[src/rtl/pipelined_cla_adder_if.sv]
// Operand/result handshake bundle for pipelined_cla_adder.
// master: operand producer and result consumer; slave: the adder.
interface pipelined_cla_adder_if #(
  parameter int unsigned WIDTH = 16
);
  logic             in_valid;
  logic             in_ready;
  logic [WIDTH-1:0] a;
  logic [WIDTH-1:0] b;
  logic             cin;
  logic             sub;
  logic             out_valid;
  logic             out_ready;
  logic [WIDTH-1:0] sum;
  logic             cout;
  logic             ovf;

  modport master (
    output in_valid, a, b, cin, sub, out_ready,
    input  in_ready, out_valid, sum, cout, ovf
  );

  modport slave (
    input  in_valid, a, b, cin, sub, out_ready,
    output in_ready, out_valid, sum, cout, ovf
  );
endinterface

[src/rtl/pipelined_cla_adder.sv]
// Pipelined carry-look-ahead adder/subtractor. One GROUP_W-bit CLA group is
// resolved per stage; the inter-group carry and the not-yet-added upper
// operand bits travel down the pipe with a valid/ready handshake per stage.
module pipelined_cla_adder #(
  parameter int unsigned WIDTH   = 16,
  parameter int unsigned GROUP_W = 4
) (
  input  logic                 clk,
  input  logic                 rst,
  pipelined_cla_adder_if.slave bus
);
  localparam int unsigned GROUPS = WIDTH / GROUP_W;

  if ((WIDTH < GROUP_W) || ((WIDTH % GROUP_W) != 0)) begin : g_bad_width
    $error("pipelined_cla_adder: WIDTH must be a positive multiple of GROUP_W");
  end

  // Group look-ahead: every carry is a sum of products of g/p and the group
  // carry-in, so no carry ripples bit to bit. Returns {carry_out, sum}.
  function automatic logic [GROUP_W:0] cla_group(
    input logic [GROUP_W-1:0] x,
    input logic [GROUP_W-1:0] y,
    input logic               c0
  );
    logic [GROUP_W-1:0] g;
    logic [GROUP_W-1:0] p;
    logic [GROUP_W:0]   c;
    logic               pp;
    g    = x & y;
    p    = x ^ y;
    c    = '0;
    c[0] = c0;
    pp   = 1'b0;
    for (int unsigned i = 0; i < GROUP_W; i++) begin
      c[i+1] = g[i];
      pp     = p[i];
      for (int unsigned j = 0; j < i; j++) begin
        c[i+1] = c[i+1] | (pp & g[i-1-j]);
        pp     = pp & p[i-1-j];
      end
      c[i+1] = c[i+1] | (pp & c0);
    end
    return {c[GROUP_W], p ^ c[GROUP_W-1:0]};
  endfunction

  logic [GROUPS-1:0] vld;
  logic [GROUPS-1:0] rdy;
  logic              full_tail;

  // Stage k may load when empty or when everything below it can move;
  // equivalently, unless it and all later stages are full and out_ready=0.
  always_comb begin
    rdy       = '0;
    full_tail = 1'b1;
    for (int unsigned i = 0; i < GROUPS; i++) begin
      full_tail           = full_tail & vld[GROUPS-1-i];
      rdy[GROUPS-1-i]     = bus.out_ready | ~full_tail;
    end
  end

  assign bus.in_ready = rdy[0];

  for (genvar k = 0; k < GROUPS; k++) begin : stg
    localparam int unsigned IN_W = WIDTH - k * GROUP_W;
    localparam int unsigned REM  = IN_W - GROUP_W;
    localparam int unsigned DONE = (k + 1) * GROUP_W;

    logic [IN_W-1:0]  pa;
    logic [IN_W-1:0]  pb;
    logic             pc;
    logic             up_valid;
    logic [GROUP_W:0] grp;
    logic [DONE-1:0]  s_d;
    logic [DONE-1:0]  s_q;
    logic             c_q;
    logic             valid_q;

    if (k == 0) begin : src
      // Subtraction folds into the first stage as a + ~b + ~cin.
      assign pa       = bus.a;
      assign pb       = bus.sub ? ~bus.b : bus.b;
      assign pc       = bus.sub ? ~bus.cin : bus.cin;
      assign up_valid = bus.in_valid;
      assign s_d      = grp[GROUP_W-1:0];
    end else begin : src
      assign pa       = stg[k-1].rem.a_q;
      assign pb       = stg[k-1].rem.b_q;
      assign pc       = stg[k-1].c_q;
      assign up_valid = stg[k-1].valid_q;
      assign s_d      = {grp[GROUP_W-1:0], stg[k-1].s_q};
    end

    assign grp    = cla_group(pa[GROUP_W-1:0], pb[GROUP_W-1:0], pc);
    assign vld[k] = valid_q;

    // Stage register: valid, resolved low sum bits and group carry-out;
    // held unchanged while the stage is stalled.
    always_ff @(posedge clk or posedge rst) begin
      if (rst) begin
        valid_q <= 1'b0;
        c_q     <= 1'b0;
        s_q     <= '0;
      end else if (rdy[k]) begin
        valid_q <= up_valid;
        if (up_valid) begin
          c_q <= grp[GROUP_W];
          s_q <= s_d;
        end
      end
    end

    if (REM > 0) begin : rem
      logic [REM-1:0] a_q;
      logic [REM-1:0] b_q;

      // Unprocessed upper operand bits, right-aligned for the next group.
      always_ff @(posedge clk or posedge rst) begin
        if (rst) begin
          a_q <= '0;
          b_q <= '0;
        end else if (rdy[k] && up_valid) begin
          a_q <= pa[IN_W-1:GROUP_W];
          b_q <= pb[IN_W-1:GROUP_W];
        end
      end
    end

    if (k == GROUPS - 1) begin : last
      logic ovf_q;

      // Carry into the MSB is recovered as sum ^ a ^ b at that bit.
      always_ff @(posedge clk or posedge rst) begin
        if (rst) begin
          ovf_q <= 1'b0;
        end else if (rdy[k] && up_valid) begin
          ovf_q <= grp[GROUP_W] ^ grp[GROUP_W-1] ^ pa[GROUP_W-1] ^ pb[GROUP_W-1];
        end
      end

      assign bus.out_valid = valid_q;
      assign bus.sum       = s_q;
      assign bus.cout      = c_q;
      assign bus.ovf       = ovf_q;
    end
  end
endmodule

[src/flat_wrapper.sv]
// flat-port wrapper written by rule: the top's interface ports become plain ports
module pipelined_cla_adder_flat 
#(
  parameter int unsigned WIDTH   = 16,
  parameter int unsigned GROUP_W = 4
)
  (clk, rst, bus_in_valid, bus_a, bus_b, bus_cin, bus_sub, bus_out_ready, bus_in_ready, bus_out_valid, bus_sum, bus_cout, bus_ovf);
  pipelined_cla_adder_if #(.WIDTH(WIDTH)) bus_i ();
  input  logic clk;
  input  logic rst;
  input wire logic [$bits(bus_i.in_valid)-1:0] bus_in_valid;
  input wire logic [$bits(bus_i.a)-1:0] bus_a;
  input wire logic [$bits(bus_i.b)-1:0] bus_b;
  input wire logic [$bits(bus_i.cin)-1:0] bus_cin;
  input wire logic [$bits(bus_i.sub)-1:0] bus_sub;
  input wire logic [$bits(bus_i.out_ready)-1:0] bus_out_ready;
  output wire logic [$bits(bus_i.in_ready)-1:0] bus_in_ready;
  output wire logic [$bits(bus_i.out_valid)-1:0] bus_out_valid;
  output wire logic [$bits(bus_i.sum)-1:0] bus_sum;
  output wire logic [$bits(bus_i.cout)-1:0] bus_cout;
  output wire logic [$bits(bus_i.ovf)-1:0] bus_ovf;
  assign bus_i.in_valid = bus_in_valid;
  assign bus_i.a = bus_a;
  assign bus_i.b = bus_b;
  assign bus_i.cin = bus_cin;
  assign bus_i.sub = bus_sub;
  assign bus_i.out_ready = bus_out_ready;
  assign bus_in_ready = bus_i.in_ready;
  assign bus_out_valid = bus_i.out_valid;
  assign bus_sum = bus_i.sum;
  assign bus_cout = bus_i.cout;
  assign bus_ovf = bus_i.ovf;
  pipelined_cla_adder #(.WIDTH(WIDTH), .GROUP_W(GROUP_W)) u_core (.clk(clk), .rst(rst), .bus(bus_i));
endmodule
[config.mk]
export PLATFORM = ihp-sg13g2
export DESIGN_NAME = pipelined_cla_adder_flat
export DESIGN_NICKNAME = d
export VERILOG_FILES = /design/src/rtl/pipelined_cla_adder_if.sv /design/src/rtl/pipelined_cla_adder.sv /design/src/flat_wrapper.sv
export SDC_FILE = /design/constraint.sdc
export NUM_CORES = 1
export LEC_CHECK = 0
export ABC_CLOCK_PERIOD_IN_PS = 2200
export BUFFER_PORTS_ARGS = -buffer_cell sg13g2_buf_1
export CORE_MARGIN = 20
export CORE_UTILIZATION = 45
export CTS_BUF_LIST = sg13g2_buf_8 sg13g2_buf_16
export CTS_CLUSTER_SIZE = 5
export DETAILED_ROUTE_END_ITERATION = 10
export HOLD_SLACK_MARGIN = 0.02
export PLACE_DENSITY = 0.66
export SYNTH_ARGS = -nofsm -noshare
export SYNTH_HDL_FRONTEND = slang
export SYNTH_SLANG_ARGS = --single-unit
[constraint.sdc]
create_clock -name clk -period 2.2 [get_ports clk]
set_input_delay 0.11 -clock clk [delete_from_list [all_inputs] [get_ports clk]]
set_output_delay 0.11 -clock clk [all_outputs]
set_load 0.005 [all_outputs]
== After elaboration in Yosys (flattened, before gate mapping) ==
Cells that the tools add are included.
W data, S select, Z words.
Operators by class
  muxes and demuxes: 2
  bitwise gates (word level): 132
  reduce and logical (&&, ||, !) cells: 8
Operators by type and width (number)
  $and A1 B1 Y1: 67
  $or A1 B1 Y1: 44
  $xor A4 B4 Y4: 8
  $and A4 B4 Y4: 4
  $mux W16: 1
  $not A16 Y16: 1
  $reduce_and A2 Y1: 4
  $not A1 Y1: 5
  $logic_and A1 B1 Y1: 4
  $xor A1 B1 Y1: 3
  $mux W1: 1
Word-level totals
  bits in registers: 97
  bits of input ports: 38
  output and inout bits: 20
  word-level logic and storage cells: 161

== Longest topological paths before layout ==
Gate-level depths: netlist (run 1).
  word-level depth: 9
  gate-level depth with buffers: 7
  gate-level depth less buffers: 6

== Worst setup path after synthesis (run 1) ==
Ideal clock, no wire load.
  path type: flip-flop to flip-flop
  start: register u_core.stg[3].valid_q, in the netlist u_core.bus.out_valid
  end: register u_core.stg[0].rem.a_q[2]
  setup time: 0.122 ns
  arrival time: 0.899 ns
  required time: 2.078 ns
  setup slack: 1.179 ns
  stages on the path, launching flop included: 7
  buffers on the path: 2
  cells stage by stage: dfrbpq_1 > nor2b_2 > nand4_1 > nand2_2 > buf_8 > buf_16 > mux2_1
Between the ends
  cells in the longest elaborated chain, start to end: 6
RTL lines
  start: declaration: RTL line pipelined_cla_adder.sv:76  | logic valid_q;
  start signal: assignment: RTL line pipelined_cla_adder.sv:104  | valid_q <= up_valid;
  $and A1 B1 Y1 (3 in series): RTL line pipelined_cla_adder.sv:56  | full_tail = full_tail & vld[GROUPS-1-i];
  $not A1 Y1: RTL line pipelined_cla_adder.sv:57  | rdy[GROUPS-1-i] = bus.out_ready | ~full_tail;
  $or A1 B1 Y1: RTL line pipelined_cla_adder.sv:57
  via bus_in_ready: RTL line flat_wrapper.sv:17  | output wire logic [$bits(bus_i.in_ready)-1:0] bus_in_ready;
  $logic_and A1 B1 Y1: RTL line pipelined_cla_adder.sv:121  | end else if (rdy[k] && up_valid) begin
  end signal: assignment: RTL line pipelined_cla_adder.sv:122  | a_q <= pa[IN_W-1:GROUP_W];
  end: declaration: RTL line pipelined_cla_adder.sv:113  | logic [REM-1:0] a_q;
The timed path passes the listed nets, and every way through them passes these cells.
A chain may end at the register's enable or synchronous reset.

== Final worst setup path (run 1) ==
  start: register u_core.stg[3].valid_q, in the netlist u_core.bus.out_valid
  end: register u_core.stg[0].rem.a_q[5]
Between the ends
  cells in the longest elaborated chain, start to end: 6
RTL lines (RTL line)
  $and A1 B1 Y1 (3 in series): pipelined_cla_adder.sv:56
  $not A1 Y1: pipelined_cla_adder.sv:57
  $or A1 B1 Y1: pipelined_cla_adder.sv:57
  $logic_and A1 B1 Y1: pipelined_cla_adder.sv:121
No other way between the ends.

==> reports/results.md, run 1 <==
| Parameter | This run | Unit |
|:---|:---|:---|
| Sw Share | 19.3 | % |
| Int Pwr | 4800 | uW |
| Count of endpoints failing hold in the final timing report | 0 | - |
| Wire length per cell after detailed routing | 23.0 | um |
| Max-cap check violation count | 0 | - |
| Post-synthesis instance area | 7990 | sq um |
| Post-CTS setup buffers | 0 | - |
| Routed wire length on Metal4 | 96 | um |
| Overall track demand over capacity in global routing | 5.26 | % |
| Area share of the leading cell type in the synthesized netlist | 59.5 | % |
| Worst Path Required | 2.38 | ns |
| Non-Filler Cell Area, Final | 9460 | sq um |
| Area Overhead vs Synth | 18.4 | % |
| Number of buffers created by CTS | 17 | - |
| Unrepaired setup endpoints after global routing | no | - |
| Final nets | 511 | - |
| Wire length of the first global-routing pass | 18100 | um |
| Kind of launch point of the worst setup path | flip-flop | - |
| Number of global-route vias before repair | 2870 | - |
| Number of storage elements in the synthesis netlist | 97 | - |
| Initial antenna violation count | 0 | - |
| Number of distinct library cell variants in the gate-level netlist after synthesis | 26 | - |
| Gpl congestion | 0.510 | - |
| Slew headroom | 88.1 | % |
| Sequential element share of the synthesized area | 59.5 | % |
| Type of the most critical hold path | in2reg | - |
| Slew of the pin with the lowest slew margin | 0.298 | ns |
| Clock-pin slew on the worst setup and hold paths | 0.03 | ns |
| Clk sink count | 97 | - |
| Post-route DRC violation count | 0 | - |
| Post-Synthesis Mean Instance Area | 21.9 | sq um |
| Metal2 wire length | 6040 | um |
| Violation count after the first detailed-route iteration | 141 | - |
| Final period utilization | 66.4 | % |
| Overall die height | 173 | um |
| Count of antenna-violating nets left after detailed routing | 0 | - |
| Reported leakage power | 0.547 | uW |
| Shortest clock period the worst path allows after layout | 1.46 | ns |
| Highest attainable clock frequency | 684 | MHz |
| Leading register cell type out of synthesis | dfrbpq_1 | - |
| Library cell with the highest instance count after synthesis | dfrbpq_1 | - |
| Number of standard-cell rows in the floorplan | 34 | - |
| Max Transition Viols Final | 0 | - |
| Final HPWL DP | 8740 | um |
| Aggregate routed wire length | 11200 | um |
| Wire length on Metal3 | 5040 | um |
| Share of final-layout standard cells stronger than drive strength 1 | 5.35 | % |
| Crit Path Max Fanout | 8 | - |
| Overall power after layout | 5960 | uW |
| Combinational share of power | 15.5 | % |
| Failing checks | fanout limit | - |
| Top-level I/O count | 58 | - |
| Sequential fraction of design power | 57.0 | % |
| CTS max path bufs | 2 | - |
| Result of the run | complete, but fails checks | - |
| Synth cell count leaders | dfrbpq_1, mux2_1, nand2_1 | - |
| Port Buffer Count | 57 | - |
| CTS H-Tree Depth | 4 | - |
| Final-report setup violation count | 0 | - |
| Insertion delay to the later sink of the worst-skew pair | 0.29 | ns |
| Switching power of the nets | 1150 | uW |
| Worst slack at placement | 0.755 | ns |
| Setup slack of the critical path after layout | 0.739 | ns |
| Layout Skew | 0.00387 | ns |
| CTS Hold Bufs | 9 | - |
| Resized cells post-CTS | 0 | - |
| Placed instance area | 8430 | sq um |
| Synthesis Warnings | 1 | - |
| Critical path class | reg2reg | - |
| Via total after detailed routing | 2688 | - |
| TAP cells | 0 | - |
| Net count of the mapped netlist | 403 | - |
| CTS root buf | buf_8 | - |
| Floorplan Core Area | 17100 | sq um |
| Cell count after synthesis | 365 | - |
| Final sum of negative setup slack | 0 | ns |
| Antenna Diode Count | 0 | - |
| VDD IR-drop max | 4.28 | mV |
| Category of the worst setup path capture point | flip-flop | - |
| Pins over their fanout limit | 1 | - |
| Most area-consuming cells after synthesis | dfrbpq_1, mux2_1, xnor2_1, o21ai_1, nand2_1 | - |
| Arrival time at the worst endpoint | 1.64 | ns |
| First-pass detailed-route iteration total | 4 | - |
| Vias per cell | 5.53 | - |
| Part of the power in the clock network | 27.5 | % |
| Chip Width | 173 | um |
| Starting density of the core | 46.7 | % |
| Most area-hungry cell type in the Yosys netlist | dfrbpq_1 | - |
| Total congestion overflow after global routing | 0 | - |
| Maximum number of pins on one net before global-route repair | 17 | - |
| CTS tree | built | - |
| Total power density per cell area | 630 | nW/um^2 |
| Overall die area | 30000 | sq um |
-- stage by stage --
step           utilization, %  hold slack [ns]  instances
3_5_place_dp             49.3            0.275        442
4_1_cts                  55.1           0.0205        483
3_3_place_gp             49.3            0.270        442
6_report                 55.3           0.0246        486
5_1_grt                  55.3           0.0253        486
2_1_floorplan               -            0.207        365
-- power groups by stage --
stage / Combinational [uW] / Clock [uW] / Sequential, uW
6_report: 925 / 1640 / 3390
5_1_grt: 1040 / 1730 / 3460
4_1_cts: 941 / 1660 / 3410
3_5_place_dp: 925 / 0 / 3430
3_3_place_gp: 907 / 0 / 3420
2_1_floorplan: 721 / 0 / 3370
-- critical path: stages (launching register included) --
cell,delay (ns)
dfrbpq_1,0.19
nor2b_2,0.13
nand4_1,0.21
nand2_2,0.14
buf_1,0.15
buf_1,0.18
buf_1,0.17
mux2_1,0.18
-- final cells by class --
class,instances,area (sq um)
Clock inverter,15,81.6
Clock buffer,17,749
Fill cell,891,7630
Timing Repair Buffer,104,865
Inverter,5,27.2
Multi-Input combinational cell,248,2980
Sequential cell,97,4750
-- flip-flops by register name, summed over array words and instances, names as in the netlist --
register / count
u_core.stg.valid_q: 3
u_core.stg.rem.a_q: 24
u_core.stg.c_q: 3
u_core.bus.ovf: 1
u_core.stg.rem.b_q: 24
u_core.stg.s_q: 24
u_core.bus.out_valid: 1
u_core.bus.sum: 16
u_core.bus.cout: 1
-- logic make-up after synthesis --
group,share of synthesized area [%]
AO/OA/AOI/OAI,6.43
AND/OR/NAND/NOR,8.98
flip-flops,59.5
multiplexers,13.7
XOR/XNOR,8.18
buffers and inverters,3.16
-- final timing paths --
path                                      start                        end  slack, ns  depth (start not counted)
max in group asynchronous                   rst   u_core.stg[1].rem.b_q[7]       1.40                          5
hold / removal                        bus_a[14]  u_core.stg[0].rem.a_q[10]       0.02                          2
min in group asynchronous                   rst       u_core.stg[1].s_q[4]       0.14                          2
hold reg to reg              u_core.bus.sum[12]         u_core.bus.sum[12]       0.28                          2
setup / recovery           u_core.bus.out_valid   u_core.stg[0].rem.a_q[5]       0.74                          7
setup reg to reg           u_core.bus.out_valid   u_core.stg[0].rem.a_q[5]       0.74                          7
-- layout by cell type (no fill, tap or decap), drive strengths merged, types with 2 or more instances in the layout --
cell | synthesis | final
nor2 | 11 | 11
nand2b | 11 | 11
and2 | 9 | 9
nand4 | 2 | 2
nand3 | 2 | 2
or2 | 6 | 6
a22oi | 2 | 2
inv | 5 | 20
buf | 15 | 109
xor2 | 13 | 13
o21ai | 39 | 39
a21oi | 13 | 13
xnor2 | 32 | 32
nor3 | 3 | 3
dfrbpq | 97 | 97
dlygate4sd3 | 0 | 12
nand2 | 42 | 42
mux2 | 60 | 60
-- metal layers --
metal	vias up	GRT usage [%]	share of wire (%)
Metal3	20	8.30	45
Metal4	0	0	0.86
Metal1	1541	-	-
Metal2	1127	13.3	54
Metal5	-	0	0
(Power assumes the default switching activity.)
==> inputs of run 2 (changes only) <==
--- a/config.mk
+++ b/config.mk
@@ -5,7 +5,7 @@
 export SDC_FILE = /design/constraint.sdc
 export NUM_CORES = 1
 export LEC_CHECK = 0
-export ABC_CLOCK_PERIOD_IN_PS = 2200
+export ABC_CLOCK_PERIOD_IN_PS = 1260
 export BUFFER_PORTS_ARGS = -buffer_cell sg13g2_buf_1
 export CORE_MARGIN = 20
 export CORE_UTILIZATION = 45
@@ -13,7 +13,7 @@
 export CTS_CLUSTER_SIZE = 5
 export DETAILED_ROUTE_END_ITERATION = 10
 export HOLD_SLACK_MARGIN = 0.02
-export PLACE_DENSITY = 0.66
+export PLACE_DENSITY = 0.69
 export SYNTH_ARGS = -nofsm -noshare
 export SYNTH_HDL_FRONTEND = slang
 export SYNTH_SLANG_ARGS = --single-unit
==> constraint.sdc (replaced) <==
create_clock -name clk -period 1.26 [get_ports clk]
set_input_delay 0.063 -clock clk [delete_from_list [all_inputs] [get_ports clk]]
set_output_delay 0.063 -clock clk [all_outputs]
set_load 0.005 [all_outputs]
==> reports/results.md, run 2 (synthesized netlist as in run 1, its figures left out) <==
| Parameter | This run | Unit | Change |
|:---|:---|:---|:---|
| Clk sink count | 97 | - | unchanged |
| Kind of launch point of the worst setup path | flip-flop | - |  |
| Placed instance area | 8590 | sq um | +2.0% |
| Overall die area | 30000 | sq um | unchanged |
| Overall track demand over capacity in global routing | 5.40 | % | +0.14 points |
| Vias per cell | 5.58 | - | +0.97% |
| Clock-pin slew on the worst setup and hold paths | 0.03 | ns | about the same |
| Top flop regs | u_core.stg.rem.a_q: 24 flops, u_core.stg.rem.b_q: 24 flops, u_core.stg.s_q: 24 flops | - |  |
| Max-cap check violation count | 0 | - | unchanged |
| Aggregate routed wire length | 11600 | um | +3.8% |
| Gpl congestion | 0.518 | - | +1.4% |
| Combinational share of power | 16.1 | % | +0.6 points |
| Layout Skew | 0.0121 | ns | +0.00823 ns |
| Routed wire length on Metal4 | 96 | um | unchanged |
| First-pass detailed-route iteration total | 4 | - | unchanged |
| Top-level I/O count | 58 | - | unchanged |
| Insertion delay to the later sink of the worst-skew pair | 0.30 | ns | about the same |
| Cell depth of the worst flop-to-flop path | 7 | - | unchanged |
| CTS root buf | buf_8 | - |  |
| Floorplan Core Area | 17100 | sq um | unchanged |
| Final sum of negative setup slack | 0 | ns | unchanged |
| Sw Share | 19.3 | % | -0.041 points |
| Violation count after the first detailed-route iteration | 129 | - | -8.5% |
| Int Pwr | 8450 | uW | +76% |
| Share of final-layout standard cells stronger than drive strength 1 | 8.43 | % | +3.1 points |
| Critical path class | reg2reg | - |  |
| Worst hold slack | 0.0680 | ns | +0.0434 ns |
| Number of global-route vias before repair | 3049 | - | +6.2% |
| Starting density of the core | 46.7 | % | unchanged |
| Part of the power in the clock network | 27.1 | % | -0.4 points |
| Maximum number of pins on one net before global-route repair | 17 | - | unchanged |
| Result of the run | complete, but fails checks | - |  |
| Count of antenna-violating nets left after detailed routing | 0 | - | unchanged |
| Total congestion overflow after global routing | 0 | - | unchanged |
| Final std cells w/o fill | 510 | - | +4.9% |
| Reported leakage power | 0.535 | uW | -2.2% |
| Failing checks | fanout limit | - |  |
| Port Buffer Count | 57 | - | unchanged |
| Unrepaired setup endpoints after global routing | no | - |  |
| Timing endpoint of the critical path | u_core.stg[0].rem.b_q[5] | - |  |
| Post-route DRC violation count | 0 | - | unchanged |
| Post-CTS setup buffers | 0 | - | unchanged |
| Sequential fraction of design power | 56.8 | % | -0.2 points |
| Final HPWL DP | 8950 | um | +2.4% |
| Final nets | 535 | - | +4.7% |
| Worst reg-to-reg setup slack | 0.09 | ns | -0.65 ns |
| CTS max path bufs | 2 | - | unchanged |
| Count of endpoints failing hold in the final timing report | 0 | - | unchanged |
| Cell count after placement | 450 | - | +1.8% |
| VDD IR-drop max | 6.35 | mV | +48% |
| Via total after detailed routing | 2848 | - | +6.0% |
| Final period utilization | 92.8 | % | +26 points |
| Wire length per cell after detailed routing | 22.8 | um | -1.0% |
| Final-report setup violation count | 0 | - | unchanged |
| CTS tree | built | - |  |
| Chip Width | 173 | um | unchanged |
| Wire length on Metal3 | 5170 | um | +2.6% |
| Shortest clock period the worst path allows after layout | 1.17 | ns | -0.293 ns |
| Overall die height | 173 | um | unchanged |
| Reg2Reg Launch Point | u_core.bus.out_valid | - |  |
| Arrival time at the worst endpoint | 1.33 | ns | -0.31 ns |
| Metal2 wire length | 6330 | um | +4.8% |
| Initial antenna violation count | 0 | - | unchanged |
| Antenna Diode Count | 0 | - | unchanged |
| Number of standard-cell rows in the floorplan | 34 | - | unchanged |
| TAP cells | 0 | - | unchanged |
| Non-Filler Cell Area, Final | 9890 | sq um | +4.5% |
| Slew headroom | 89.5 | % | +1.4 points |
| Wire length of the first global-routing pass | 18700 | um | +3.4% |
| Highest attainable clock frequency | 856 | MHz | +25% |
| Timing startpoint of the critical path | u_core.bus.out_valid | - |  |
| Type of the most critical hold path | in2reg | - |  |
| Pins over their fanout limit | 1 | - | unchanged |
| Commonest cells after routing, fill and taps aside | dfrbpq_1, buf_1, mux2_1, nand2_1, o21ai_1 | - |  |
| Number of buffers created by CTS | 17 | - | unchanged |
| Worst Path Required | 1.42 | ns | -0.96 ns |
| CTS H-Tree Depth | 4 | - | unchanged |
| Worst reg2reg endpoint | u_core.stg[0].rem.b_q[5] | - |  |
| Total power density per cell area | 1060 | nW/um^2 | +68% |
| Area Overhead vs Synth | 23.8 | % |  |
| Category of the worst setup path capture point | flip-flop | - |  |
| Overall power after layout | 10500 | uW | +76% |
| Most frequent standard cell in the layout excluding fill and tap cells | dfrbpq_1 | - |  |
| Crit Path Max Fanout | 7 | - | -1 |
| Max Transition Viols Final | 0 | - | unchanged |
| Slew of the pin with the lowest slew margin | 0.263 | ns | -0.0348 ns |
| Switching power of the nets | 2020 | uW | +75% |
-- run 2: changes by cell type in the layout (fill, tap and decap cells not counted), sizes merged --
| cell | delta |
|---|---|
| dlygate4sd3 | +16 |
| buf | +8 |
-- run 2: area by class of cell --
class                      instances  area, sq um
sequential                        97         4750
timing repair buffer             128         1290
inverter                           5         29.0
fill                             838         7200
multi-input combinational        248         2980
clock inverter                    15         81.6
clock buffer                      17          749
-- run 2: layer usage --
layer	up-vias	part of all wire (%)	global-route usage, %
Metal3	18	45	8.41
Metal5	-	0.060	0
Metal4	3	0.83	0
Metal1	1597	-	-
Metal2	1230	55	13.9
-- run 2: worst min-delay path by stage --
| stage | end | slack (ns) | start | cells after the start |
|---|---|---|---|---|
| 2_1_floorplan | u_core.stg[0].valid_q | 0.16 | bus_in_valid | 1 |
| 3_3_place_gp | u_core.stg[0].rem.a_q[2] | 0.26 | bus_a[6] | 2 |
| 3_5_place_dp | u_core.stg[0].rem.a_q[2] | 0.26 | bus_a[6] | 2 |
| 4_1_cts | u_core.bus.sum[8] | 0.03 | rst | 2 |
| 5_1_grt | u_core.stg[0].s_q[0] | 0.1 | bus_b[0] | 3 |
| 6_report | u_core.stg[0].s_q[0] | 0.07 | bus_b[0] | 3 |
-- run 2: worst max-delay path: stages (launching register included) --
cell      delay [ns]
dfrbpq_1        0.19
nor2b_2         0.13
nand4_1         0.19
nand2_2         0.15
buf_2           0.16
buf_8           0.10
nand2_1         0.06
o21ai_1         0.04
-- run 2: power groups by stage --
| stage | Clock, uW | Sequential (uW) | Combinational [uW] |
|---|---|---|---|
| 2_1_floorplan | 0 | 5860 | 1260 |
| 3_5_place_dp | 0 | 6010 | 1650 |
| 6_report | 2840 | 5950 | 1680 |
| 5_1_grt | 2990 | 6060 | 1880 |
| 4_1_cts | 2880 | 5980 | 1710 |
| 3_3_place_gp | 0 | 5970 | 1620 |
-- run 2: metrics by stage --
stage	utilization [%]	setup slack, ns
after floorplan	-	0.141
after global placement	50.3	0.157
after detailed placement	50.3	0.109
after CTS	57.7	0.0865
after global routing	57.9	0.00673
final	57.9	0.0912
-- run 2: timing repair --
action / 4_1_cts / 5_1_grt
hold buffers: 27 / 1
gates resized for setup: 0 / 1
setup endpoints to repair: 0 / 10
hold endpoints to repair: 27 / 3
==> inputs of run 3 (changes only) <==
--- a/config.mk
+++ b/config.mk
@@ -14,6 +14,7 @@
 export DETAILED_ROUTE_END_ITERATION = 10
 export HOLD_SLACK_MARGIN = 0.02
 export PLACE_DENSITY = 0.69
+export REMOVE_ABC_BUFFERS = 1
 export SYNTH_ARGS = -nofsm -noshare
 export SYNTH_HDL_FRONTEND = slang
 export SYNTH_SLANG_ARGS = --single-unit
==> reports/results.md, run 3 (synthesized netlist as in run 1, its figures left out) <==
| Parameter | This run | Unit | Change |
|:---|:---|:---|:---|
| Gpl congestion | 0.524 | - | +1.3% |
| Worst slack at placement | 0.0651 | ns | -0.0434 ns |
| Port Buffer Count | 57 | - | unchanged |
| Crit Path Max Fanout | 8 | - | +1 |
| Wire length of the first global-routing pass | 19200 | um | +2.9% |
| Initial antenna violation count | 0 | - | unchanged |
| Worst Path Required | 1.44 | ns | +0.02 ns |
| Final nets | 535 | - | unchanged |
| Final std cells w/o fill | 510 | - | unchanged |
| Violation count after the first detailed-route iteration | 138 | - | +7.0% |
| Count of endpoints failing hold in the final timing report | 0 | - | unchanged |
| Pins over their fanout limit | 1 | - | unchanged |
| Total power density per cell area | 1060 | nW/um^2 | +0.51% |
| Overall die height | 173 | um | unchanged |
| Commonest cells after routing, fill and taps aside | dfrbpq_1, buf_1, mux2_1, nand2_1, o21ai_1 | - |  |
| VDD IR-drop max | 15.0 | mV | +140% |
| Share of final-layout standard cells stronger than drive strength 1 | 7.45 | % | -0.98 points |
| Clock-pin slew on the worst setup and hold paths | 0.03 | ns | about the same |
| Non-Filler Cell Area, Final | 9860 | sq um | -0.26% |
| Number of buffers created by CTS | 17 | - | unchanged |
| Critical path class | reg2reg | - |  |
| CTS tree | built | - |  |
| Clk sink count | 97 | - | unchanged |
| First-pass detailed-route iteration total | 4 | - | unchanged |
| Top flop regs | u_core.stg.rem.a_q: 24 flops, u_core.stg.rem.b_q: 24 flops, u_core.stg.s_q: 24 flops | - |  |
| CTS max path bufs | 2 | - | unchanged |
| Type of the most critical hold path | in2reg | - |  |
| Aggregate routed wire length | 11600 | um | -0.41% |
| Max-cap check violation count | 0 | - | unchanged |
| Unrepaired setup endpoints after global routing | no | - |  |
| Overall track demand over capacity in global routing | 5.53 | % | +0.13 points |
| Count of antenna-violating nets left after detailed routing | 0 | - | unchanged |
| Switching power of the nets | 2040 | uW | +1.0% |
| Chip Width | 173 | um | unchanged |
| Shortest clock period the worst path allows after layout | 1.15 | ns | -0.0227 ns |
| Resized cells post-CTS | 0 | - | unchanged |
| Final HPWL DP | 8990 | um | +0.49% |
| Number of global-route vias before repair | 3092 | - | +1.4% |
| Arrival time at the worst endpoint | 1.32 | ns | about the same |
| Combinational share of power | 16.3 | % | +0.2 points |
| Area Overhead vs Synth | 23.5 | % |  |
| Final period utilization | 91.0 | % | -1.8 points |
| Maximum number of pins on one net before global-route repair | 17 | - | unchanged |
| Via total after detailed routing | 2828 | - | -0.70% |
| Int Pwr | 8450 | uW | about the same |
| Total congestion overflow after global routing | 0 | - | unchanged |
| Final-report setup violation count | 0 | - | unchanged |
| Sw Share | 19.4 | % | +0.14 points |
| Placed instance area | 8580 | sq um | -0.15% |
| Overall power after layout | 10500 | uW | +0.25% |
| Failing checks | fanout limit | - |  |
| Layout Skew | 0.00843 | ns | -0.00367 ns |
| TAP cells | 0 | - | unchanged |
| Post-route DRC violation count | 0 | - | unchanged |
| Part of the power in the clock network | 27.3 | % | +0.2 points |
| Cell count after placement | 450 | - | unchanged |
| Overall die area | 30000 | sq um | unchanged |
| Max Transition Viols Final | 0 | - | unchanged |
| Insertion delay to the later sink of the worst-skew pair | 0.30 | ns | about the same |
| Setup slack of the critical path after layout | 0.114 | ns | +0.0227 ns |
| Antenna Diode Count | 0 | - | unchanged |
| Vias per cell | 5.55 | - | -0.70% |
| Category of the worst setup path capture point | flip-flop | - |  |
| Most frequent standard cell in the layout excluding fill and tap cells | dfrbpq_1 | - |  |
| CTS root buf | buf_8 | - |  |
| Reported leakage power | 0.528 | uW | -1.3% |
| Slew of the pin with the lowest slew margin | 0.281 | ns | +0.0174 ns |
| Sequential fraction of design power | 56.4 | % | -0.4 points |
| Slew headroom | 88.8 | % | -0.69 points |
| Top-level I/O count | 58 | - | unchanged |
| Result of the run | complete, but fails checks | - |  |
| Number of standard-cell rows in the floorplan | 34 | - | unchanged |
| Wire length per cell after detailed routing | 22.7 | um | -0.41% |
| Starting density of the core | 46.7 | % | unchanged |
| Kind of launch point of the worst setup path | flip-flop | - |  |
| Floorplan Core Area | 17100 | sq um | unchanged |
| CTS H-Tree Depth | 4 | - | unchanged |
| Highest attainable clock frequency | 873 | MHz | +2.0% |
[run 3: path summary, 6_finish.rpt]
check	startpoint	to	slack, ns	cells after the start
worst max-delay path	u_core.bus.out_valid	u_core.stg[0].rem.a_q[1]	0.11	6
worst min-delay path	bus_sub	u_core.stg[0].rem.b_q[1]	0.04	3
worst max register to register	u_core.bus.out_valid	u_core.stg[0].rem.a_q[1]	0.11	6
worst min register to register	u_core.stg[1].s_q[5]	u_core.stg[1].s_q[5]	0.28	2
max in group asynchronous	rst	u_core.stg[0].rem.b_q[8]	0.69	4
min in group asynchronous	rst	u_core.stg[0].rem.b_q[11]	0.08	2
[run 3: layout make-up]
| cell class | instances | area [sq um] |
|---|---|---|
| inverters | 5 | 27.2 |
| clock buffers | 17 | 749 |
| flip-flops and latches | 97 | 4750 |
| repair buffers | 128 | 1270 |
| fillers | 871 | 7230 |
| multi-input cells | 248 | 2980 |
| clock inverters | 15 | 81.6 |
[run 3: power by group through the flow]
| stage | Clock (uW) | Sequential (uW) | Combinational (uW) |
|---|---|---|---|
| floorplan | 0 | 5880 | 1220 |
| global placement | 0 | 5950 | 1630 |
| detailed placement | 0 | 5980 | 1680 |
| CTS | 2920 | 5940 | 1740 |
| global route | 3030 | 6020 | 1910 |
| finish | 2860 | 5920 | 1710 |
[run 3: what timing repair did]
item | CTS | global route
endpoints found under the hold margin | 28 | 0
setup buffers | 0 | 1
endpoints found under the setup margin | 0 | 5
hold buffers | 27 | 0
[run 3: critical path, cell delays in order, from the launching register on]
cell and delay [ns]:
dfrbpq_1 0.19, nor2b_2 0.13, nand4_1 0.15, nand2_2 0.10
buf_8 0.10, buf_1 0.16, mux2_1 0.19
[run 3: routing by layer]
layer	wire length, um	part of all wire, %	vias up	global-route usage [%]
Metal5	0	0	-	0
Metal4	131	1.1	0	0
Metal3	4890	42	24	8.41
Metal2	6530	57	1210	14.4
Metal1	-	-	1594	-
[run 3: stage by stage]
step	utilization [%]	TNS, ns	hold slack, ns
2_1_floorplan	-	-66.39	0.160
3_3_place_gp	50.2	0	0.251
3_5_place_dp	50.2	0	0.257
4_1_cts	57.7	0	0.0349
5_1_grt	57.7	0	0.0628
6_report	57.7	0	0.0394
